==> src/rtl/router_pkg.sv <==
// rtl/router_pkg.sv - shared types and constants for the router packet receiver
package router_pkg;

   typedef enum logic [1:0] {
      IDLE     = 2'd0,
      HDR_WAIT = 2'd1,
      BODY     = 2'd2,
      DONE     = 2'd3
   } state_e;

   localparam logic [1:0] ERR_NONE   = 2'b00;
   localparam logic [1:0] ERR_PARITY = 2'b01;
   localparam logic [1:0] ERR_ADDR   = 2'b10;
   localparam logic [1:0] ERR_ABORT  = 2'b11;

   localparam int ADDR_LSB = 0;
   localparam int ADDR_W   = 2;
   localparam int LEN_LSB  = 2;
   localparam int LEN_W    = 6;

endpackage

==> src/rtl/router_parity_chk.sv <==
// rtl/router_parity_chk.sv - running XOR parity accumulator with clear, seed and compare
module router_parity_chk
   import router_pkg::*;
(
   input  logic       clock,
   input  logic       reset,
   input  logic       clr,
   input  logic       seed,
   input  logic [7:0] seed_data,
   input  logic       acc_en,
   input  logic [7:0] acc_data,
   input  logic [7:0] cmp_data,
   output logic       match
);

   logic [7:0] par_q;
   logic [7:0] par_d;

   always_comb begin
      par_d = par_q;
      if (clr) begin
         par_d = 8'h00;
      end else if (seed) begin
         par_d = seed_data;
      end else if (acc_en) begin
         par_d = par_q ^ acc_data;
      end
   end

   always_ff @(posedge clock) begin
      if (reset) begin
         par_q <= 8'h00;
      end else begin
         par_q <= par_d;
      end
   end

   assign match = (par_q == cmp_data);

endmodule

==> src/rtl/router_pkt_rx.sv <==
// rtl/router_pkt_rx.sv - drains one router output FIFO and checks packets; ROUTER_PKT_RX_STATS_EN adds counters
module router_pkt_rx
   import router_pkg::*;
#(
   parameter logic [1:0] PORT_ID   = 2'd0,
   parameter int         STALL_MAX = 29
) (
   input  logic       clock,
   input  logic       reset,
   input  logic       vld_out,
   input  logic [7:0] data_out,
   output logic       read_enb,
   input  logic       rx_ready,
   output logic [7:0] rd_data,
   output logic       rd_valid,
   output logic       rd_sop,
   output logic       rd_eop,
   output logic       pkt_done,
   output logic       pkt_err,
   output logic [1:0] err_code,
   output logic       stall
`ifdef ROUTER_PKT_RX_STATS_EN
   ,
   output logic [15:0] pkt_cnt,
   output logic [15:0] err_cnt
`endif
);

   localparam int SW = (STALL_MAX < 2) ? 1 : $clog2(STALL_MAX + 1);
   localparam logic [SW-1:0] STALL_LIM = SW'(STALL_MAX);

   state_e           state_q, state_d;
   logic [LEN_W-1:0] len_q, len_d;
   logic [6:0]       rem_q, rem_d;
   logic [6:0]       issued_q, issued_d;
   logic             addr_err_q, addr_err_d;
   logic             par_err_q, par_err_d;
   logic             abort_q, abort_d;
   logic             vld_low_q, vld_low_d;
   logic             rd_valid_q, rd_valid_d;
   logic             rd_sop_q, rd_sop_d;
   logic             rd_eop_q, rd_eop_d;
   logic             pkt_done_q, pkt_done_d;
   logic             pkt_err_q, pkt_err_d;
   logic [1:0]       err_code_q, err_code_d;
   logic [SW-1:0]    stall_cnt_q, stall_cnt_d;

   logic [6:0]       len_p1;
   logic             par_clr, par_seed, par_acc, par_match;

   assign len_p1 = {1'b0, len_q} + 7'd1;

   always_comb begin
      read_enb = 1'b0;
      case (state_q)
         IDLE:    read_enb = vld_out & rx_ready;
         BODY:    read_enb = vld_out & rx_ready & (issued_q < len_p1);
         default: read_enb = 1'b0;
      endcase
   end

   always_comb begin
      state_d     = state_q;
      len_d       = len_q;
      rem_d       = rem_q;
      issued_d    = issued_q;
      addr_err_d  = addr_err_q;
      par_err_d   = par_err_q;
      abort_d     = abort_q;
      vld_low_d   = 1'b0;
      rd_valid_d  = read_enb;
      rd_sop_d    = 1'b0;
      rd_eop_d    = 1'b0;
      pkt_done_d  = 1'b0;
      pkt_err_d   = 1'b0;
      err_code_d  = err_code_q;
      par_clr     = 1'b0;
      par_seed    = 1'b0;
      par_acc     = 1'b0;

      case (state_q)
         IDLE: begin
            issued_d = 7'd0;
            if (read_enb) begin
               rd_sop_d = 1'b1;
               state_d  = HDR_WAIT;
            end
         end
         HDR_WAIT: begin
            // The header read was issued from IDLE, so its byte is on data_out now.
            len_d      = data_out[LEN_LSB +: LEN_W];
            addr_err_d = (data_out[ADDR_LSB +: ADDR_W] != PORT_ID);
            rem_d      = {1'b0, data_out[LEN_LSB +: LEN_W]} + 7'd1;
            issued_d   = 7'd0;
            par_err_d  = 1'b0;
            abort_d    = 1'b0;
            par_seed   = 1'b1;
            state_d    = BODY;
         end
         BODY: begin
            vld_low_d = ~vld_out;
            if (read_enb) begin
               issued_d = issued_q + 7'd1;
               rd_eop_d = (issued_q == {1'b0, len_q});
            end
            if (rd_valid_q) begin
               rem_d = rem_q - 7'd1;
               if (rem_q == 7'd1) begin
                  par_err_d = ~par_match;
                  state_d   = DONE;
               end else begin
                  par_acc = 1'b1;
               end
            end else if (!vld_out && vld_low_q) begin
               // Two idle cycles mid-packet means the router flushed its FIFO.
               abort_d = 1'b1;
               state_d = DONE;
            end
         end
         DONE: begin
            par_clr = 1'b1;
            state_d = IDLE;
         end
         default: state_d = IDLE;
      endcase

      if (state_d == DONE && state_q != DONE) begin
         pkt_done_d = 1'b1;
         if (abort_d)         err_code_d = ERR_ABORT;
         else if (addr_err_d) err_code_d = ERR_ADDR;
         else if (par_err_d)  err_code_d = ERR_PARITY;
         else                 err_code_d = ERR_NONE;
         pkt_err_d = (err_code_d != ERR_NONE);
      end

      stall_cnt_d = stall_cnt_q;
      if (vld_out && !read_enb) begin
         if (stall_cnt_q != STALL_LIM) stall_cnt_d = stall_cnt_q + 1'b1;
      end else begin
         stall_cnt_d = '0;
      end
   end

   always_ff @(posedge clock) begin
      if (reset) begin
         state_q     <= IDLE;
         len_q       <= '0;
         rem_q       <= 7'd0;
         issued_q    <= 7'd0;
         addr_err_q  <= 1'b0;
         par_err_q   <= 1'b0;
         abort_q     <= 1'b0;
         vld_low_q   <= 1'b0;
         rd_valid_q  <= 1'b0;
         rd_sop_q    <= 1'b0;
         rd_eop_q    <= 1'b0;
         pkt_done_q  <= 1'b0;
         pkt_err_q   <= 1'b0;
         err_code_q  <= ERR_NONE;
         stall_cnt_q <= '0;
      end else begin
         state_q     <= state_d;
         len_q       <= len_d;
         rem_q       <= rem_d;
         issued_q    <= issued_d;
         addr_err_q  <= addr_err_d;
         par_err_q   <= par_err_d;
         abort_q     <= abort_d;
         vld_low_q   <= vld_low_d;
         rd_valid_q  <= rd_valid_d;
         rd_sop_q    <= rd_sop_d;
         rd_eop_q    <= rd_eop_d;
         pkt_done_q  <= pkt_done_d;
         pkt_err_q   <= pkt_err_d;
         err_code_q  <= err_code_d;
         stall_cnt_q <= stall_cnt_d;
      end
   end

   router_parity_chk u_parity (
      .clock     (clock),
      .reset     (reset),
      .clr       (par_clr),
      .seed      (par_seed),
      .seed_data (data_out),
      .acc_en    (par_acc),
      .acc_data  (data_out),
      .cmp_data  (data_out),
      .match     (par_match)
   );

   assign rd_data  = data_out;
   assign rd_valid = rd_valid_q;
   assign rd_sop   = rd_sop_q;
   assign rd_eop   = rd_eop_q;
   assign pkt_done = pkt_done_q;
   assign pkt_err  = pkt_err_q;
   assign err_code = err_code_q;
   assign stall    = (stall_cnt_q == STALL_LIM);

`ifdef ROUTER_PKT_RX_STATS_EN
   logic [15:0] pkt_cnt_q, pkt_cnt_d;
   logic [15:0] err_cnt_q, err_cnt_d;

   always_comb begin
      pkt_cnt_d = pkt_cnt_q;
      err_cnt_d = err_cnt_q;
      if (pkt_done_q && pkt_cnt_q != 16'hFFFF) pkt_cnt_d = pkt_cnt_q + 16'd1;
      if (pkt_err_q && err_cnt_q != 16'hFFFF)  err_cnt_d = err_cnt_q + 16'd1;
   end

   always_ff @(posedge clock) begin
      if (reset) begin
         pkt_cnt_q <= 16'd0;
         err_cnt_q <= 16'd0;
      end else begin
         pkt_cnt_q <= pkt_cnt_d;
         err_cnt_q <= err_cnt_d;
      end
   end

   assign pkt_cnt = pkt_cnt_q;
   assign err_cnt = err_cnt_q;
`endif

endmodule

==> config.mk <==
export PLATFORM = asap7
export DESIGN_NAME = router_pkt_rx
export DESIGN_NICKNAME = d
export VERILOG_FILES = /design/src/rtl/router_pkg.sv /design/src/rtl/router_parity_chk.sv /design/src/rtl/router_pkt_rx.sv
export SDC_FILE = /design/constraint.sdc
export NUM_CORES = 1
export LEC_CHECK = 0
export BUFFER_PORTS_ARGS = -buffer_cell BUFx2_ASAP7_75t_R
export CORE_MARGIN = 3
export CORE_UTILIZATION = 60
export CORNER = TC
export CTS_CLUSTER_DIAMETER = 20
export DETAILED_ROUTE_END_ITERATION = 8
export PLACE_DENSITY = 0.82
export SLEW_MARGIN = 40
export SYNTH_ARGS = -nofsm -noshare
export SYNTH_HDL_FRONTEND = slang
export SYNTH_SLANG_ARGS = --single-unit
==> constraint.sdc <==
# times in ps, capacitances in fF
create_clock -name clock -period 730 [get_ports clock]
set_clock_uncertainty 20 [all_clocks]
set_input_delay 36.5 -clock clock [delete_from_list [all_inputs] [get_ports clock]]
set_output_delay 36.5 -clock clock [all_outputs]
set_load 5 [all_outputs]
Word-level counts from Yosys, hierarchy flattened
Cells that the tools add are included.
Widths: inputs -> output; s select.

storage, ports and cells
  output and inout port bits = 17
  flip-flop bits (word level) = 46
  input bits = 12
  word-level logic and storage cells = 94

operators by class
  eq/ne operators = 12
  bitwise operators = 10
  reductions and logical operators = 20
  multiplexer cells = 30
  add/subtract/negate cells = 5
  $lt $le $gt $ge = 1

operators with widths
  cell                 count
  $pmux 7 s2           2
  $mux 8               2
  $add 6x1->7 const B  2
  $mux 2               7
  $mux 7               2
  $mux 1               13
  $reduce_or 2->1      6
  $reduce_bool 2->1    5
  $eq 8x8->1           1
  $pmux 2 s4           1
  $xor 8x8->8          1
  $add 7x1->7 const B  1
  $eq 7x1->1 const B   1
  $eq 7x6->1           1
  $lt 7x7->1           1
  $not 1->1            7
  $sub 7x1->7 const B  1
  $eq 2x2->1 const B   3
  $ne 2x2->1 const B   3
  $pmux 1 s2           3
  $add 5x1->5 const B  1
  $eq 5x5->1 const B   1
  $ne 5x5->1 const B   1
  $reduce_and 2->1     2
  other kinds (6)      10

Logic depth before layout (Yosys ltp)
Gate-level depths: netlist (run 1).

  depth in word-level cells = 10
  mapped depth = 7
  gate-level depth less buffers = 6

Hierarchy
From an unflattened synthesis (run 1), not the netlist that was laid out.

second synthesis, totals
  cell total of the unflattened synthesis = 319
  area total of the unflattened synthesis = 42.020 µm²

by module, submodules not included
  module             times used  area each (µm²)  seq. area each (µm²)  cells an instance
  router_pkt_rx      1           33.490           11.081                258
  router_parity_chk  1           8.529            2.333                 61

Worst setup path before layout (run 1)
OpenSTA, ideal clock, no wires.

  path type = flip-flop to flip-flop
  start point = reg state_q[0]
  end point = reg u_parity.par_q[7]
  period minus slack after synthesis = 295.4 ps
  required time = 689.4 ps
  setup slack = 434.6 ps
  setup time = 20.6 ps
  arrival time = 254.8 ps
  path buffers = 1
  cell stages (with the launch flop) = 8
  cells stage by stage = DFFHQNx1 > INVx2 > OR3x1 > OR2x2 > BUFx6f > NAND2x2 > AO21x1 > AND4x1

on the way
  longest elaborated chain between the ends = 3
  elaborated cells between the ends (all ways) = 9
  those cells by class = 3 x eq/ne; 4 x mux; 2 x reduce/logical

ends and longest elaborated chain
  what                                      line                     text
  start: declaration                        router_pkt_rx.sv:32      state_e state_q, state_d;
  start signal: assignment                  router_pkt_rx.sv:162     state_q <= state_d;
  $eq 2x1->1 or $eq 2x2->1 (tied branches)  router_pkt_rx.sv:81      case (state_q)
  $mux 1                                    router_pkt_rx.sv:81
  $mux 8, or another cell as far along      router_parity_chk.sv:23  end else if (seed) begin
  end signal: assignment                    router_parity_chk.sv:34  par_q <= par_d;
  end: declaration                          router_parity_chk.sv:16  logic [7:0] par_q;

Parallel ways exist; a longest one is shown, timed or not.
A chain may end at the register's enable or synchronous reset.

Worst setup path in the final report (run 1)
  start point = reg issued_q[5]
  end point = out read_enb

on the way
  longest elaborated chain between the ends = 3

ends and longest elaborated chain
  what                      line                  text
  start: declaration        router_pkt_rx.sv:35   logic [6:0] issued_q, issued_d;
  start signal: assignment  router_pkt_rx.sv:165  issued_q <= issued_d;
  $lt 7x7->1                router_pkt_rx.sv:57   BODY: read_enb = vld_out & rx_ready & (issued_q < len_p1);
  $and 1x1->1               router_pkt_rx.sv:57
  $pmux 1 s2                router_pkt_rx.sv:55   case (state_q)
  end: declaration          router_pkt_rx.sv:12   output logic read_enb,

No other way between the ends.

==> results of run 1 <==
[stage by stage]
step | hold WS (ps) | setup WS (ps) | total power [mW] | instance area (µm²) | cells
6_report | 3.237 | 344.1 | 0.1623 | 42.54 | 393
5_1_grt | 0.5538 | 327.9 | 0.1665 | 42.54 | 393
4_1_cts | 0.1534 | 342.8 | 0.1628 | 42.47 | 392
3_5_place_dp | 45.59 | 379.3 | 0.1116 | 40.63 | 374
3_3_place_gp | 45.63 | 386.2 | 0.1113 | 40.63 | 374
2_1_floorplan | 23.59 | 434.6 | 0.1080 | 38.65 | 308
[sequential cells by signal, indices dropped and copies added, names as in the netlist]
| name | cells |
|---|---|
| rd_eop | 1 |
| issued_q | 7 |
| vld_low_q | 1 |
| len_q | 6 |
| err_code | 2 |
| pkt_err | 1 |
| abort_q | 1 |
| rem_q | 7 |
| rd_valid | 1 |
| par_err_q | 1 |
| pkt_done | 1 |
| u_parity.par_q | 8 |
| state_q | 2 |
| rd_sop | 1 |
| stall_cnt_q | 5 |
| addr_err_q | 1 |
[cells by family (layout without fill, tap and decap cells)]
kind of cell | after synthesis | after routing | share of synthesized area (%)
simple gates | 102 | 102 | 24.03
xor+xnor | 18 | 18 | 7.469
compound gates | 80 | 80 | 24.14
buf+inv | 62 | 91 | 9.657
flops | 46 | 46 | 34.70
[Yosys cell counts (all sizes together)]
cell / instances / area (µm²)
AND3: 16 / 1.414
AO21: 18 / 1.589
OR2: 3 / 0.2916
AO31: 1 / 0.2333
OA21: 18 / 1.837
OA222: 1 / 0.1750
OA33: 1 / 0.1458
AO22: 2 / 0.2770
OAI21: 3 / 0.3499
OR5: 1 / 0.1166
AOI211: 2 / 0.3499
AND2: 13 / 1.137
XNOR2: 7 / 1.123
XOR2: 11 / 1.764
OR3: 20 / 1.750
BUF: 18 / 1.691
AO211: 2 / 0.4666
AND5: 1 / 0.1166
NOR2: 11 / 0.9623
OA211: 18 / 2.100
INV: 44 / 2.041
AOI22: 1 / 0.1458
DFFHQN: 46 / 13.41
AO32: 3 / 0.3499
OR4: 2 / 0.2041
AOI21: 7 / 0.8165
AND4: 12 / 1.225
OA22: 1 / 0.1458
AO221: 1 / 0.1458
NAND2: 23 / 2.070
AOI221: 1 / 0.2041
[worst max-delay path, delay by kind of cell (launching register included)]
kind,cells,cell delay (ps)
AO/OA/AOI/OAI,3,109
flip-flops,1,73
buffers and inverters,3,63
AND/OR/NAND/NOR,1,23
[area by class of cell]
cell class / count / area (µm²)
clock buffers: 7 / 1.006
clock inverters: 1 / 0.1021
fillers: 338 / 17.88
inverters: 44 / 2.041
multi-input cells: 200 / 21.51
flip-flops and latches: 46 / 13.41
well taps: 56 / 1.633
repair buffers: 39 / 2.843
[per-layer routing]
metal / GRT usage [%] / up-vias / routed length [µm] / share of wire [%]
M1: - / 1110 / - / -
M2: 9.592 / 1475 / 269 / 36
M3: 9.196 / 148 / 368 / 50
M4: 1.932 / 30 / 75 / 10
M5: 1.349 / 0 / 25 / 3.4
M6: 0 / 0 / 0 / 0
M7: 0 / - / 0 / 0
[worst min-delay path by stage]
stage	slack [ps]	startpoint	cells after the start	endpoint
6_report	3	data_out[5]	3	u_parity.par_q[5]
4_1_cts	0.2	data_out[3]	3	u_parity.par_q[3]
3_3_place_gp	46	issued_q[6]	1	issued_q[6]
2_1_floorplan	24	vld_out	2	vld_low_q
3_5_place_dp	46	issued_q[6]	1	issued_q[6]
5_1_grt	0.6	data_out[5]	3	u_parity.par_q[5]
[what timing repair did]
action | CTS | global route
setup buffers | 0 | 0
endpoints found under the hold margin | 20 | 1
hold buffers | 10 | 1
[power groups by stage]
stage / combinational (mW) / clock, mW / sequential (mW)
detailed placement: 0.0276 / 0 / 0.0840
finish: 0.0286 / 0.0532 / 0.0805
CTS: 0.0286 / 0.0537 / 0.0805
global placement: 0.0274 / 0 / 0.0839
global route: 0.0301 / 0.0557 / 0.0807
floorplan: 0.0248 / 0 / 0.0832
==> metrics.csv, run 1 <==
metric;value;unit
RSZ-0062 raised after global routing;no;
setup TNS;0;ps
CTS Buf Count;5;
Critical Path AT;329;ps
Mean Syn Cell Area;0.1255;µm²
number of diodes;0;
gp weighted congestion;0.5569;
fin. max-slew vios;0;
chip width;14.03;µm
core area;60.42;µm²
vias in the first global route;2517;
Worst-Margin Slew;131.0;ps
I/O Pins;29;
Reg power frac;49.6;%
Worst EP required;674;ps
post-route ant nets;0;
most common cell after layout, fill and taps aside;DFFHQNx1;
Yosys reg bits;46;
initial DRC count;71;
largest net degree at the start of global routing;17;
flop2flop setup slack;370;ps
synth unique cells;41;
Crit-path slowest cell;DFFHQNx1;
Tmin final;385.9;ps
CP max FO;7;
Clk pwr share;32.8;%
Initial Util;63.97;%
DRC;0;
die height;14.03;µm
Slew HR;59.05;%
Peak Freq;2.591;GHz
worst vdd ir;0.001041;V
Synthesis Warnings;1;
worst r2r src;state_q[0];
I/O Buffers;28;
Pint;118.6;µW
switching share of power;26.93;%
NetSw;43.71;µW
layout cell share with drive strength beyond 1;39.47;%
Resize count post-CTS;0;
drt via density;7.031;
Die ar.;196.7;µm²
Overflow after GRT;0;
slowest stage delay, CP;73;ps
Mapped Cells;308;
Root Driver;BUFx2;
Initial DRT Pass Iterations;4;
NumNets Final;348;
H-tree Lvls;2;
Final Hold Vio Count;0;
Final setup viols;0;
Power Density;3815;nW/µm²
Hold Path Class;primary input to register;
clk slew on worst S/H paths;46;ps
Rows;28;
Synthesized Nets;320;
Comb power frac;17.6;%
MaxCap Viol Count;0;
R2R Path End;u_parity.par_q[3];
leakage;38.26;nW
CP endpoint kind;output port;
average routed wire per standard cell;1.878;µm
Clock Sinks;46;
first-pass GRT wire length;1187;µm
area growth from synthesis to layout;10.07;%
mapped cell area;38.65;µm²
Cell Chain, Critical Path;INVx2 > OA222x2 > OA211x2 > NAND2x1 > AOI21x1 > INVx1 > BUFx2;
vias;2763;
Crit. Startpoint;issued_q[5];
Clock Path Buffers;2;
register area share after synthesis;34.70;%
startpoint types;register;
Final HPWL DP;560.8;µm
status;complete, no violations;
Routed WL;738;µm
most frequent cells in the layout;DFFHQNx1, BUFx2, INVx1;
GRT Resource Usage Total;4.569;%
later-pin clock latency in the skew report;59;ps
worst setup path endpoint;read_enb;
CTS tree;done;
Finished Core Util;70.42;%
CP Class;register to output port;
reg2reg path depth;6;
Period Utilization, post-route;52.87;%
Power figures use the tool's default switching activity.
==> run 2, diff against run 1 <==
--- a/config.mk
+++ b/config.mk
@@ -7,11 +7,11 @@
 export LEC_CHECK = 0
 export BUFFER_PORTS_ARGS = -buffer_cell BUFx2_ASAP7_75t_R
 export CORE_MARGIN = 3
-export CORE_UTILIZATION = 60
+export CORE_UTILIZATION = 54
 export CORNER = TC
 export CTS_CLUSTER_DIAMETER = 20
 export DETAILED_ROUTE_END_ITERATION = 8
-export PLACE_DENSITY = 0.82
+export PLACE_DENSITY = 0.78
 export SLEW_MARGIN = 40
 export SYNTH_ARGS = -nofsm -noshare
 export SYNTH_HDL_FRONTEND = slang
==> constraint.sdc (replaced) <==
# times in ps, capacitances in fF
create_clock -name clock -period 310 [get_ports clock]
set_clock_uncertainty 20 [all_clocks]
set_input_delay 15.5 -clock clock [delete_from_list [all_inputs] [get_ports clock]]
set_output_delay 15.5 -clock clock [all_outputs]
set_load 5 [all_outputs]
==> run 2 against run 1 <==
Against the previous run: the run now ends with setup timing unresolved; non-clock buffer count up 35; worst hold slack worse by 3.1 ps; critical path depth down 1; critical path type unchanged; largest cell class unchanged.
==> metrics.csv, run 2 (synthesis results as in run 1) <==
metric;value;unit
first-pass GRT wire length;1223;µm
failing checks;setup timing;
startpoint types;register;
CP max FO;5;
Die ar.;209.1;µm²
Worst EP required;275;ps
I/O Pins;29;
CTS Buf Count;5;
Final Hold Vio Count;0;
NumNets Final;383;
Initial Util;56.65;%
Slew HR;73.36;%
Routed WL;754;µm
DRC;0;
drt via density;6.762;
RSZ-0062 raised after global routing;yes;
layout cell share with drive strength beyond 1;45.43;%
Clock Path Buffers;2;
CP Class;register to output port;
Final HPWL DP;569.7;µm
reg2reg path depth;7;
post-route ant nets;0;
Initial DRT Pass Iterations;4;
Power Density;7957;nW/µm²
worst hold slack;0.1680;ps
H-tree Lvls;2;
GRT Resource Usage Total;4.343;%
max FFs per register;8;
core area;68.23;µm²
I/O Buffers;28;
biggest regs;u_parity.par_q x8, issued_q x7, rem_q x7;
Final WS setup;-8.839;ps
Root Driver;BUFx2;
Period Utilization, post-route;102.9;%
most common cell after layout, fill and taps aside;BUFx2;
die height;14.46;µm
flop2flop setup slack;8;ps
R2R Path End;issued_q[5];
largest net degree at the start of global routing;16;
gp weighted congestion;0.5478;
DP Area;41.89;µm²
vias;2921;
leakage;42.73;nW
CP endpoint kind;output port;
Hold Path Depth;5;
Peak Freq;3.136;GHz
Rows;30;
hold path startpoint;data_out[2];
CTS tree;done;
initial DRC count;58;
worst vdd ir;0.002416;V
final instance area;45.31;µm²
Overflow after GRT;0;
Hold Path Class;primary input to register;
status;complete, but fails checks;
worst r2r src;issued_q[5];
Final setup viols;1;
WHS Endpoint;u_parity.par_q[2];
Top reg by flops;u_parity.par_q;
vias in the first global route;2619;
Fillers;349;
most frequent cells in the layout;BUFx2, DFFHQNx1, INVx1;
chip width;14.46;µm
average routed wire per standard cell;1.745;µm
number of diodes;0;
clk slew on worst S/H paths;47;ps
fin. max-slew vios;0;
MaxCap Viol Count;0;
area growth from synthesis to layout;17.24;%
Critical Path AT;283;ps
later-pin clock latency in the skew report;58;ps
Worst-Margin Slew;85.25;ps
Tmin final;318.8;ps
Clock Sinks;46;
[run 2: through the flow]
stage,setup WS (ps),TNS [ps],total power [mW],instances,util [%]
after floorplan,14.60,0,0.2542,308,-
after global placement,15.30,0,0.2650,391,61.39
after detailed placement,8.822,0,0.2655,391,61.39
after CTS,-9.309,-9.309,0.3613,432,66.28
after global routing,-20.41,-22.55,0.3704,432,66.41
final,-8.839,-8.839,0.3606,432,66.41
[run 2: repair_timing]
item	4_1_cts	5_1_grt
hold buffers	26	0
pin swaps	3	1
gates resized for setup	2	1
endpoints found under the hold margin	37	0
setup buffers	7	0
endpoints found under the setup margin	1	3
[run 2: layout make-up]
type                    count  area, µm²  share of cell area [%]
repair buffers             74      5.701                   12.58
multi-input cells         200      21.65                   47.78
flip-flops and latches     46      13.41                   29.60
inverters                  44      2.041                   4.505
well taps                  60      1.750                   3.861
clock inverters             2     0.1895                  0.4183
clock buffers               6     0.5686                   1.255
[run 2: worst max path at each step]
stage                           start           endpoint  slack, ps  depth (start not counted)
after floorplan            state_q[0]  u_parity.par_q[7]         15                          7
after global placement    issued_q[3]        issued_q[5]         15                          6
after detailed placement  issued_q[5]        issued_q[5]          9                          6
after CTS                    len_q[5]           read_enb         -9                          6
after global routing      issued_q[5]           read_enb        -20                          7
final                        len_q[5]           read_enb         -9                          6
[run 2: where the power goes]
part           switching (mW)  internal, mW  total, mW
clock network          0.0626        0.0338     0.0964
registers             0.00568         0.182      0.188
logic                  0.0378        0.0385     0.0763
total                   0.106         0.254      0.361
[run 2: critical path: stages (launching register included)]
cell and delay, ps:
DFFHQNx1 74, OA222x2 40, OA211x2 44, NAND2x2 17, AOI21x1 13, INVx1 12
BUFx3 23
[run 2: layer usage]
layer | share of wire [%] | wire [µm] | up-vias | global-route usage [%]
M7 | 0 | 0 | - | 0
M6 | 0 | 0 | 0 | 0
M5 | 4.1 | 31 | 0 | 1.385
M3 | 49 | 370 | 175 | 8.733
M4 | 10 | 76 | 27 | 1.626
M1 | - | - | 1180 | -
M2 | 37 | 276 | 1539 | 9.258
